--- src/rtl/count_arbiter.sv ---
// Round-robin owner of a shared 4-bit counter: clears it, then enables
// counting for the granted run length and pulses done to the owner.
module count_arbiter (
    input  logic       clock,
    input  logic       reset,
    input  logic       req0,
    input  logic [3:0] len0,
    input  logic       req1,
    input  logic [3:0] len1,
    input  logic [3:0] ctr_val,
    output logic       gnt0,
    output logic       gnt1,
    output logic       done0,
    output logic       done1,
    output logic       busy,
    output logic       count,
    output logic       ctr_clr_n
);

    typedef enum logic [1:0] {
        IDLE,
        CLEAR,
        RUN,
        DONE
    } state_e;

    state_e     state_q, state_d;
    logic       owner_q, owner_d;
    logic       last_q, last_d;
    logic [3:0] len_q, len_d;
    logic       own_req;

    assign own_req = owner_q ? req1 : req0;

    always_ff @(posedge clock or negedge reset) begin
        if (!reset) begin
            state_q <= IDLE;
            owner_q <= 1'b0;
            last_q  <= 1'b1;
            len_q   <= 4'd0;
        end else begin
            state_q <= state_d;
            owner_q <= owner_d;
            last_q  <= last_d;
            len_q   <= len_d;
        end
    end

    always_comb begin
        state_d = state_q;
        owner_d = owner_q;
        last_d  = last_q;
        len_d   = len_q;
        unique case (state_q)
            IDLE: begin
                if (req0 || req1) begin
                    // On a tie the requester not served last wins
                    owner_d = (req0 && req1) ? ~last_q : req1;
                    len_d   = owner_d ? len1 : len0;
                    last_d  = owner_d;
                    state_d = CLEAR;
                end
            end
            CLEAR: begin
                if (!own_req) begin
                    state_d = IDLE;
                end else if (len_q == 4'd0) begin
                    state_d = DONE;
                end else begin
                    state_d = RUN;
                end
            end
            RUN: begin
                if (!own_req) begin
                    state_d = IDLE;
                end else if (ctr_val == len_q - 4'd1) begin
                    state_d = DONE;
                end
            end
            DONE: begin
                state_d = IDLE;
            end
            default: begin
                state_d = IDLE;
            end
        endcase
    end

    assign busy      = (state_q != IDLE);
    assign gnt0      = busy && !owner_q;
    assign gnt1      = busy && owner_q;
    assign done0     = (state_q == DONE) && !owner_q;
    assign done1     = (state_q == DONE) && owner_q;
    assign count     = (state_q == RUN);
    assign ctr_clr_n = (state_q != CLEAR);

endmodule

--- config.mk ---
export PLATFORM = asap7
export DESIGN_NAME = count_arbiter
export DESIGN_NICKNAME = d
export VERILOG_FILES = /design/src/rtl/count_arbiter.sv
export SDC_FILE = /design/constraint.sdc
export NUM_CORES = 1
export LEC_CHECK = 0
export BUFFER_PORTS_ARGS = -buffer_cell BUFx4_ASAP7_75t_R
export CORE_MARGIN = 1.5
export CORE_UTILIZATION = 44
export CORNER = TC
export CTS_CLUSTER_DIAMETER = 30
export DETAILED_ROUTE_END_ITERATION = 8
export PLACE_DENSITY_LB_ADDON = 0.12
export SETUP_SLACK_MARGIN = 5.0
export SLEW_MARGIN = 10
export SYNTH_ARGS = -nofsm -noshare
export SYNTH_HDL_FRONTEND = slang
export SYNTH_SLANG_ARGS = --single-unit
--- constraint.sdc ---
# times in ps, capacitances in fF
create_clock -name clock -period 200 [get_ports clock]
set_input_delay 10 -clock clock [delete_from_list [all_inputs] [get_ports clock]]
set_output_delay 10 -clock clock [all_outputs]
set_load 1 [all_outputs]
==> results of run 1 <==
==> synth_stat cells (all sizes together) <==
library cell / n / share of area (%)
AND2: 7 / 8.1
NOR2: 1 / 1.1
AO32: 2 / 2.8
BUF: 1 / 0.88
NAND2: 5 / 5.3
AO221: 1 / 1.8
AND3: 3 / 3.2
DFFASRHQN: 8 / 37
OR3: 2 / 2.1
OA211: 5 / 7.0
INV: 15 / 7.9
AO21: 4 / 4.2
OA21: 3 / 3.7
XNOR2: 3 / 5.8
TIEHI: 1 / 0.53
OAI21: 1 / 1.4
XOR2: 1 / 1.9
AOI21: 4 / 5.6
==> power groups by stage <==
stage               Sequential (W)  Clock [W]  Combinational, W
floorplan                 0.000112          0          0.000149
detailed placement        0.000111          0          0.000239
global placement          0.000111          0          0.000236
global route              0.000106  0.0000341          0.000331
CTS                       0.000104  0.0000321          0.000307
finish                    0.000105  0.0000313          0.000318
==> sequential cells by signal, summed over array words and instances, names as in the netlist <==
register  cells
last_q        1
len_q         4
owner_q       1
state_q       2
==> final cells by class <==
class                           count  area, µm²
Multi-Input combinational cell     42       4.65
Clock buffer                        3      0.219
Tap cell                           30      0.875
Inverter                           15      0.744
Timing Repair Buffer               37       3.83
Sequential cell                     8       3.03
Tie cell                            8      0.350
Fill cell                          97       3.79
==> per-stage QoR <==
stage	area (µm²)	instances	setup TNS (ps)	hold WS (ps)	total power (W)
4_1_cts	13.6	142	-18.1	4.98	0.000443
2_1_floorplan	8.59	74	-26.5	-16.7	0.000261
3_5_place_dp	12.2	132	-58.0	12.3	0.000350
5_1_grt	13.7	143	-46.5	4.06	0.000472
6_report	13.7	143	-26.1	5.87	0.000455
3_3_place_gp	12.2	132	-54.4	12.3	0.000347
==> worst register-to-register path, stage by stage (launching register included) <==
cell and delay (ps):
DFFASRHQNx1 64, XOR2x2 43, AND3x1 26, AO21x1 15, AO221x1 27, OA211x2 27
==> what timing repair did <==
item,4_1_cts,5_1_grt
setup buffers,5,1
pin swaps,5,1
hold endpoints to repair,8,0
hold buffers,2,0
gates resized for setup,19,2
setup endpoints to repair,13,9
==> cells by family (layout without fill, tap and decap cells) <==
| logic type | after synthesis | count (layout) | synth area share, % |
|---|---|---|---|
| buffers and inverters | 16 | 55 | 8.80 |
| AOI/OAI and AO/OA | 20 | 20 | 26.6 |
| xor gates and xnor gates | 4 | 4 | 7.75 |
| DFF | 8 | 8 | 36.6 |
| and+or+nand+nor | 18 | 18 | 19.7 |
| other | 1 | 8 | 0.528 |
==> path summary, 6_finish.rpt <==
kind                                      startpoint                endpoint  cells past startpoint
worst max-delay path            len_q[2]$_DFFE_PN0P_  state_q[0]$_DFFE_PN0P_                      5
worst min-delay path                           reset  state_q[1]$_DFFE_PN0P_                      3
worst max register to register  len_q[2]$_DFFE_PN0P_  state_q[0]$_DFFE_PN0P_                      5
worst min register to register  len_q[3]$_DFFE_PN0P_    len_q[3]$_DFFE_PN0P_                      1
max in group asynchronous                      reset      last_q$_DFFE_PN1P_                      3
min in group clock                           len0[3]    len_q[3]$_DFFE_PN0P_                      4
==> metal layers <==
layer | up-vias | part of all wire, %
M7 | - | 0
M5 | 0 | 5.5
M3 | 50 | 51
M2 | 377 | 34
M6 | 0 | 0
M4 | 20 | 8.3
M1 | 304 | -
==> metrics.txt, run 1 <==
Crit Path Max Fanout=3; Tightest Pin Transition=between 50 and 60 ps; M4 GRT Util=between 2 and 2.5%; Pleak=11.4 nW; Die X=between 7 and 8 µm; Worst setup SP type=flip-flop; DR pass1 iterations=5; most frequent cells in the layout=15 x BUFx4, 11 x INVx1, 11 x BUFx3; Placement Setup Slack=-14.4 ps; fin util=78.3%; failing checks=setup timing; die span in y=7.34 µm; Ys Warns=1; share of layout cells above drive strength 1=around 56%; Clock Pin Slew Worst Setup and Hold Paths=approximately 16 ps; post-route ant nets=0; Max stage delay on crit path=about 64 ps; CTS root buffer=BUFx2; switching share of total power=roughly a third; Nets=between 100 and 150; wire length on M2=~74 µm; final setup fails=4; Pwr Density=around 33000 nW/µm²; starting DRC count in detailed routing=11; n_diodes=0; grt total ovfl=0; Post-Synthesis Cells=67; final wirelength=around 220 µm; GR Util M2=under 10%; Worst-Skew Late Latency=38 ps; CTS Buf Count=3; Worst Path Arrival=approximately 240 ps; highest-delay cell along the critical path=DFFASRHQNx1; final hold viol count=0; Std-Cell Rows=15; count of different cell masters after synthesis=19; core area=17.5 µm²; gr usage total=approximately 5%; status=finished, violations left; Setup crit end kind=flip-flop; Max-slew headroom=a little over four fifths; Yosys reg bits=8; worst-path cell chain=XOR2x2 -> AND3x1 -> AO21x1 -> AO221x1 -> OA211x2; die footprint=~54 µm²; DR vias=approximately 750; commonest non-fill, non-tap cell in the layout=BUFx4; synthesized area=between 8 and 9 µm²; clock share of power=a little under 7%; M3 Usage GRT=slightly above 10%; setup ws final=-18.3 ps; clk_skew=approximately 1.7 ps; CTS tree=done; Period minus WS final=approximately 220 ps; kind of critical path=reg2reg; largest delay contributor family on the critical path=compound AO/OA/AOI/OAI gates; GR peak layer=M3; Max Fclk=around 4600 MHz; Slew Limit Fails=0; I/O pins=23; # Max-Cap Violations=0; CTS Buffer Depth=2; DR WL M3=roughly 110 µm; Flop pwr share=a little under a quarter; Hold WC Path Type=in2async; CTS sink cnt=8; vias in the first global route=approximately 750; Routability Congestion=a little under 0.5; Mean Syn Cell Area=~0.12 µm²; Comb power frac=70.0%; M4 Wirelength=about 18 µm; Initial Util=a little under half; post-DR wirelength/cell=about 1.5 µm; CTS H-tree depth=1; RSZ-0062 raised after global routing=true; maximum VDD drop=about 0.011 V; setup slack, reg-to-reg=-18 ps; port buffer count=22; DRC=0; area delta synth->final=65.5%; sequential share of the synthesized area=roughly 37%; Int Pwr=0.000294 W; first-pass GRT wire length=around 320 µm; final period utilization=109%; crit path buf inv count=0; post-DP HPWL=approximately 150 µm; sw power=roughly 0.00016 W; via/cell ratio=about 5.3; maximum number of pins on one net before global-route repair=11; Worst EP required=222 ps
(Power assumes the default switching activity.)
==> inputs of run 2 (changes only) <==
Settings changed: PLACE_DENSITY set to 0.72, PLACE_DENSITY_LB_ADDON 0.12 to unset.
==> run 2 against run 1 <==
Compared with the run above:
- the flow still finishes with violations (setup timing)
- largest power group unchanged
- total power is 1.8% lower
- worst hold slack better by 0.51 ps
- first-iteration DRC count is 45% higher
- die area stayed put
- via count is 2.1% lower
- wire length is 15% lower
- clock power is 1% lower
- sequential share of layout area is 0.19 points higher
- core utilization is 0.67 points lower
- critical path type unchanged
- register-to-register slack better by 3 ps
- non-clock buffer count is 2 lower
==> metrics.txt, run 2 (synthesized netlist as in run 1, its figures left out) <==
Tightest Pin Transition=46.0 ps (was 53.3 ps); Clock Pin Slew Worst Setup and Hold Paths=15 ps (was 16 ps); Placement Setup Slack=-14.0 ps (was -14.4 ps); Worst setup SP type=flip-flop (unchanged); Top Registers=len_q (4), state_q (2) (unchanged); Max Fclk=4650 MHz (was 4580 MHz); CP startpoint=len_q[2]$_DFFE_PN0P_ (unchanged); Crit Path Max Fanout=3 (unchanged); final wirelength=185 µm (was 217 µm); core area=17.5 µm² (unchanged); port buffer count=22 (unchanged); area delta synth->final=64.1% (was 65.5%); RSZ-0062 raised after global routing=true (unchanged); worst setup path end=state_q[0]$_DFFE_PN0P_ (unchanged); post-DR wirelength/cell=1.31 µm (was 1.52 µm); Std-Cell Rows=15 (unchanged); Pleak=11.2 nW (was 11.4 nW); Initial Util=47.3% (unchanged); Post-Route Setup TNS=-47.3 ps (was -26.1 ps); most frequent cells in the layout=16 x BUFx4, 12 x INVx1, 8 x DFFASRHQNx1, 8 x TIEHIx1, 8 x BUFx3 (was 15 x BUFx4, 11 x INVx1, 11 x BUFx3); CTS Buf Count=3 (unchanged); CTS Buffer Depth=2 (unchanged); CTS sink cnt=8 (unchanged); Max-slew headroom=85.6% (was 83.3%); status=finished, violations left (unchanged); worst-path cell chain=XOR2x2 -> AND3x1 -> AO21x1 -> AO221x1 -> OA211x2 (unchanged); clk_skew=1.69 ps (was 1.72 ps); grt total ovfl=0 (unchanged); Top reg by flops=len_q (unchanged); via/cell ratio=5.21 (was 5.25); post-route ant nets=0 (unchanged); final period utilization=108% (was 109%); final hold viol count=0 (unchanged); die span in y=7.34 µm (unchanged); Routability Congestion=0.479 (was 0.482); fin util=77.7% (was 78.3%); R2R Path Start=len_q[2]$_DFFE_PN0P_ (unchanged); DRC=0 (unchanged); maximum VDD drop=0.0103 V (was 0.0111 V); Nets=129 (was 131); Slew Limit Fails=0 (unchanged); WHS=6.38 ps (was 5.87 ps); setup slack, reg-to-reg=-15 ps (was -18 ps); Worst EP required=222 ps (about the same); DR vias=735 (was 751); DR pass1 iterations=2 (was 5); # Max-Cap Violations=0 (unchanged); die footprint=53.8 µm² (unchanged); Setup crit end kind=flip-flop (unchanged); CTS root buffer=BUFx2 (unchanged); Worst-Skew Late Latency=37 ps (was 38 ps); worst r2r path cells=5 (unchanged); first-pass GRT wire length=304 µm (was 315 µm); Max stage delay on crit path=63 ps (was 64 ps); final setup fails=6 (was 4); vias in the first global route=715 (was 752); R2R Path End=state_q[0]$_DFFE_PN0P_ (unchanged); kind of critical path=reg2reg (unchanged); FILL cells=92 (was 97); n_diodes=0 (unchanged); failing checks=setup timing (unchanged); I/O pins=23 (unchanged); Largest register FFs=4 (unchanged); commonest non-fill, non-tap cell in the layout=BUFx4 (unchanged); CTS tree=done (unchanged); Worst Path Arrival=237 ps (was 240 ps); Period minus WS final=215 ps (was 218 ps); setup ws final=-15.1 ps (was -18.3 ps); post-DP HPWL=157 µm (was 153 µm); highest-delay cell along the critical path=DFFASRHQNx1 (unchanged); share of layout cells above drive strength 1=54.1% (was 55.8%); Hold WC Path Type=in2async (unchanged); Final Power=0.000447 W (was 0.000455 W); gr usage total=4.57% (was 4.96%); starting DRC count in detailed routing=16 (was 11); Pwr Density=32900 nW/µm² (was 33200 nW/µm²); Die X=7.34 µm (unchanged); CTS H-tree depth=1 (unchanged); maximum number of pins on one net before global-route repair=11 (unchanged)
## run 2: cell count changes in the layout (fill, tap and decap cells not counted), sizes merged
cell  previous run  this run
BUF             40        38
## run 2: worst min path at each step
stage	start	end
6_report	reset	owner_q$_DFFE_PN0P_
5_1_grt	reset	len_q[2]$_DFFE_PN0P_
4_1_cts	reset	state_q[1]$_DFFE_PN0P_
3_5_place_dp	reset	owner_q$_DFFE_PN0P_
3_3_place_gp	reset	owner_q$_DFFE_PN0P_
2_1_floorplan	reset	last_q$_DFFE_PN1P_
## run 2: layout make-up
class                      instances  area (µm²)  share of cell area (%)
inverter                          15       0.729                    5.36
tap                               30       0.875                    6.44
multi-input combinational         42        4.65                    34.2
sequential                         8        3.03                    22.3
tie                                8       0.350                    2.58
timing repair buffer              35        3.73                    27.5
clock buffer                       3       0.219                    1.61
## run 2: repair_timing
item / in CTS / in global routing
hold buffers: 2 / 0
pin swaps: 6 / 1
setup endpoints to repair: 12 / 13
resized for setup: 15 / 5
setup buffers: 5 / 0
hold endpoints to repair: 8 / 0
## run 2: through the flow
stage	cells	cell area [µm²]
after global placement	131	12.2
after detailed placement	131	12.2
after floorplan	74	8.59
final	141	13.6
after global routing	141	13.6
after CTS	141	13.4
## run 2: worst max-delay path: cells and delay by family (launching register included)
family	cells	cell delay, ps
compound gates	3	68
simple gates	1	26
xor+xnor	1	42
flops	1	63
## run 2: where the power goes
group,internal (W),leakage [nW],switching [W]
clock network,0.0000153,0.205,0.0000156
logic,0.000194,9.61,0.000116
registers,0.0000840,1.42,0.0000224
## run 2: routing by layer
metal | wire [µm] | track usage (%) | share of wire, % | vias up
M7 | 0 | 0 | 0 | -
M6 | 0 | 0 | 0 | 0
M5 | 14 | 3.03 | 7.6 | 0
M4 | 15 | 1.77 | 8.1 | 15
M3 | 89 | 9.38 | 48 | 40
M2 | 65 | 8.20 | 35 | 380
M1 | - | - | - | 300
==> inputs of run 3 (changes only) <==
Settings changed: BUFFER_PORTS_ARGS -buffer_cell BUFx4_ASAP7_75t_R to unset, CORE_AREA set to 1.5 1.5 5.6 5.8, CORE_MARGIN 1.5 to unset, CORE_UTILIZATION 44 to unset, DIE_AREA set to 0 0 7.1 7.3, DONT_BUFFER_PORTS set to 1, PLACE_DENSITY 0.72 to 0.68.
==> run 3 against run 2 <==
Compared with the run above:
- the run still ends with setup timing unresolved
- clock skew grew 0.32 ps
- total power shrank 14%
- global-route usage grew 0.28 points
- flip-flop and latch count is the same
- clock-buffer cell count is the same
- maximum frequency grew 0.54%
- worst hold slack lost 2.1 ps
- core utilization shrank 5.0 points
==> metrics.txt, run 3 (synthesized netlist as in run 1, its figures left out) <==
Placement Setup Slack=-12.4 ps (was -14.0 ps); final setup fails=7 (was 6); port buffer count=0 (was 22); Worst Path Arrival=236 ps (was 237 ps); Setup crit end kind=flip-flop (unchanged); post-DP HPWL=137 µm (was 157 µm); maximum VDD drop=0.00865 V (was 0.0103 V); vias in the first global route=686 (was 715); Crit Path Max Fanout=3 (unchanged); Sequential cell area=3.03 µm² (unchanged); most frequent cells in the layout=17 x BUFx2, 14 x INVx1, 8 x DFFASRHQNx1, 8 x TIEHIx1, 8 x BUFx3 (was 16 x BUFx4, 12 x INVx1, 8 x DFFASRHQNx1, 8 x TIEHIx1, 8 x BUFx3); grt total ovfl=0 (unchanged); DR pass1 iterations=3 (was 2); Clock Pin Slew Worst Setup and Hold Paths=16 ps (was 15 ps); CTS Buf Count=3 (unchanged); die footprint=51.8 µm² (was 53.8 µm²); failing checks=setup timing (unchanged); I/O pins=23 (unchanged); status=finished, violations left (unchanged); RSZ-0062 raised after global routing=true (unchanged); maximum number of pins on one net before global-route repair=11 (unchanged); Top reg by flops=len_q (unchanged); n_diodes=0 (unchanged); Max-slew headroom=84.4% (was 85.6%); Max Fclk=4680 MHz (was 4650 MHz); core area=16.4 µm² (was 17.5 µm²); Initial Util=50.5% (was 47.3%); Worst EP required=222 ps (about the same); via/cell ratio=5.16 (was 5.21); CTS Buffer Depth=2 (unchanged); Die X=7.10 µm (was 7.34 µm); placed cell count=110 (was 131); Tightest Pin Transition=50.0 ps (was 46.0 ps); starting DRC count in detailed routing=19 (was 16); Routability Congestion=0.500 (was 0.479); Worst-Skew Late Latency=38 ps (was 37 ps); CTS root buffer=BUFx2 (unchanged); FILL cells=87 (was 92); Worst setup SP type=flip-flop (unchanged); final wirelength=189 µm (was 185 µm); CTS H-tree depth=1 (unchanged); die span in y=7.30 µm (was 7.34 µm); fin util=72.7% (was 77.7%); final period utilization=107% (was 108%); Period minus WS final=214 ps (was 215 ps); share of layout cells above drive strength 1=47.5% (was 54.1%); Post-Route Setup TNS=-28.0 ps (was -47.3 ps); Nets=119 (was 129); Top Registers=len_q (4), state_q (2) (unchanged); area delta synth->final=44.0% (was 64.1%); CTS tree=done (unchanged); # Max-Cap Violations=0 (unchanged); first-pass GRT wire length=300 µm (was 304 µm); gr usage total=4.85% (was 4.57%); setup ws final=-13.9 ps (was -15.1 ps); Std-Cell Rows=15 (unchanged); Final Power=0.000385 W (was 0.000447 W); Largest register FFs=4 (unchanged); kind of critical path=reg2reg (unchanged); post-DR wirelength/cell=1.44 µm (was 1.31 µm); commonest non-fill, non-tap cell in the layout=BUFx2 (was BUFx4); CTS sink cnt=8 (unchanged); Multi-input gate area=4.59 µm² (was 4.65 µm²); post-route ant nets=0 (unchanged); Pwr Density=32300 nW/µm² (was 32900 nW/µm²); Hold WC Path Type=in2reg (was in2async); final hold viol count=0 (unchanged); DR vias=676 (was 735); Pleak=8.62 nW (was 11.2 nW); Cell Count, Final, Fillers Out=131 (was 141); Slew Limit Fails=0 (unchanged); clk_skew=2.01 ps (was 1.69 ps); DRC=0 (unchanged)
run 3: cell types whose count changed in the layout (fill, tap and decap cells not counted), sizes merged:
cell / previous run / this run
BUF: 38 / 28
run 3: per-layer routing:
| metal | GRT usage (%) | up-vias | wire, µm |
|---|---|---|---|
| M1 | - | 280 | - |
| M2 | 7.74 | 345 | 61 |
| M3 | 10.3 | 38 | 95 |
| M4 | 3.00 | 13 | 19 |
| M5 | 2.71 | 0 | 12 |
| M6 | 0 | 0 | 0 |
| M7 | 0 | - | 0 |
run 3: metrics by stage:
step,area (µm²),hold slack [ps]
after floorplan,8.59,-16.7
after global placement,10.0,-15.2
after detailed placement,10.0,-15.1
after CTS,11.6,0.119
after global routing,11.9,3.72
final,11.9,4.33
run 3: worst max-delay path: stages, from the launching register on:
cell and delay (ps):
DFFASRHQNx1 64, XOR2x2 42, AND3x1 25, AO21x1 15
AO221x1 26, OA211x2 26
run 3: final cells by class:
class                   count  area share [%]
inverters                  15            5.87
clock buffers               3            1.83
repair buffers             25            18.1
well taps                  30            7.33
flip-flops and latches      8            25.4
tie cells                   8            2.93
multi-input cells          42            38.5
run 3: worst paths after layout:
path | from | endpoint | slack, ps | cells after the start
setup / recovery | len_q[2]$_DFFE_PN0P_ | state_q[0]$_DFFE_PN0P_ | -14 | 5
hold / removal | req0 | owner_q$_DFFE_PN0P_ | 4 | 3
setup reg to reg | len_q[2]$_DFFE_PN0P_ | state_q[0]$_DFFE_PN0P_ | -14 | 5
hold reg to reg | len_q[3]$_DFFE_PN0P_ | len_q[3]$_DFFE_PN0P_ | 65 | 1
max in group asynchronous | reset | last_q$_DFFE_PN1P_ | 152 | 4
min in group asynchronous | reset | state_q[1]$_DFFE_PN0P_ | 17 | 4
run 3: what timing repair did:
action	CTS	global route
setup buffers	2	2
pin swaps	2	1
setup endpoints to repair	10	8
hold buffers	13	1
hold endpoints to repair	15	1
resized for setup	6	1
run 3: report_power, final:
| group | leakage [nW] | internal, W | total, W | switching (W) |
|---|---|---|---|---|
| registers | 1.42 | 0.0000840 | 0.000108 | 0.0000241 |
| clock network | 0.205 | 0.0000154 | 0.0000317 | 0.0000164 |
| logic | 6.99 | 0.000145 | 0.000245 | 0.0000997 |
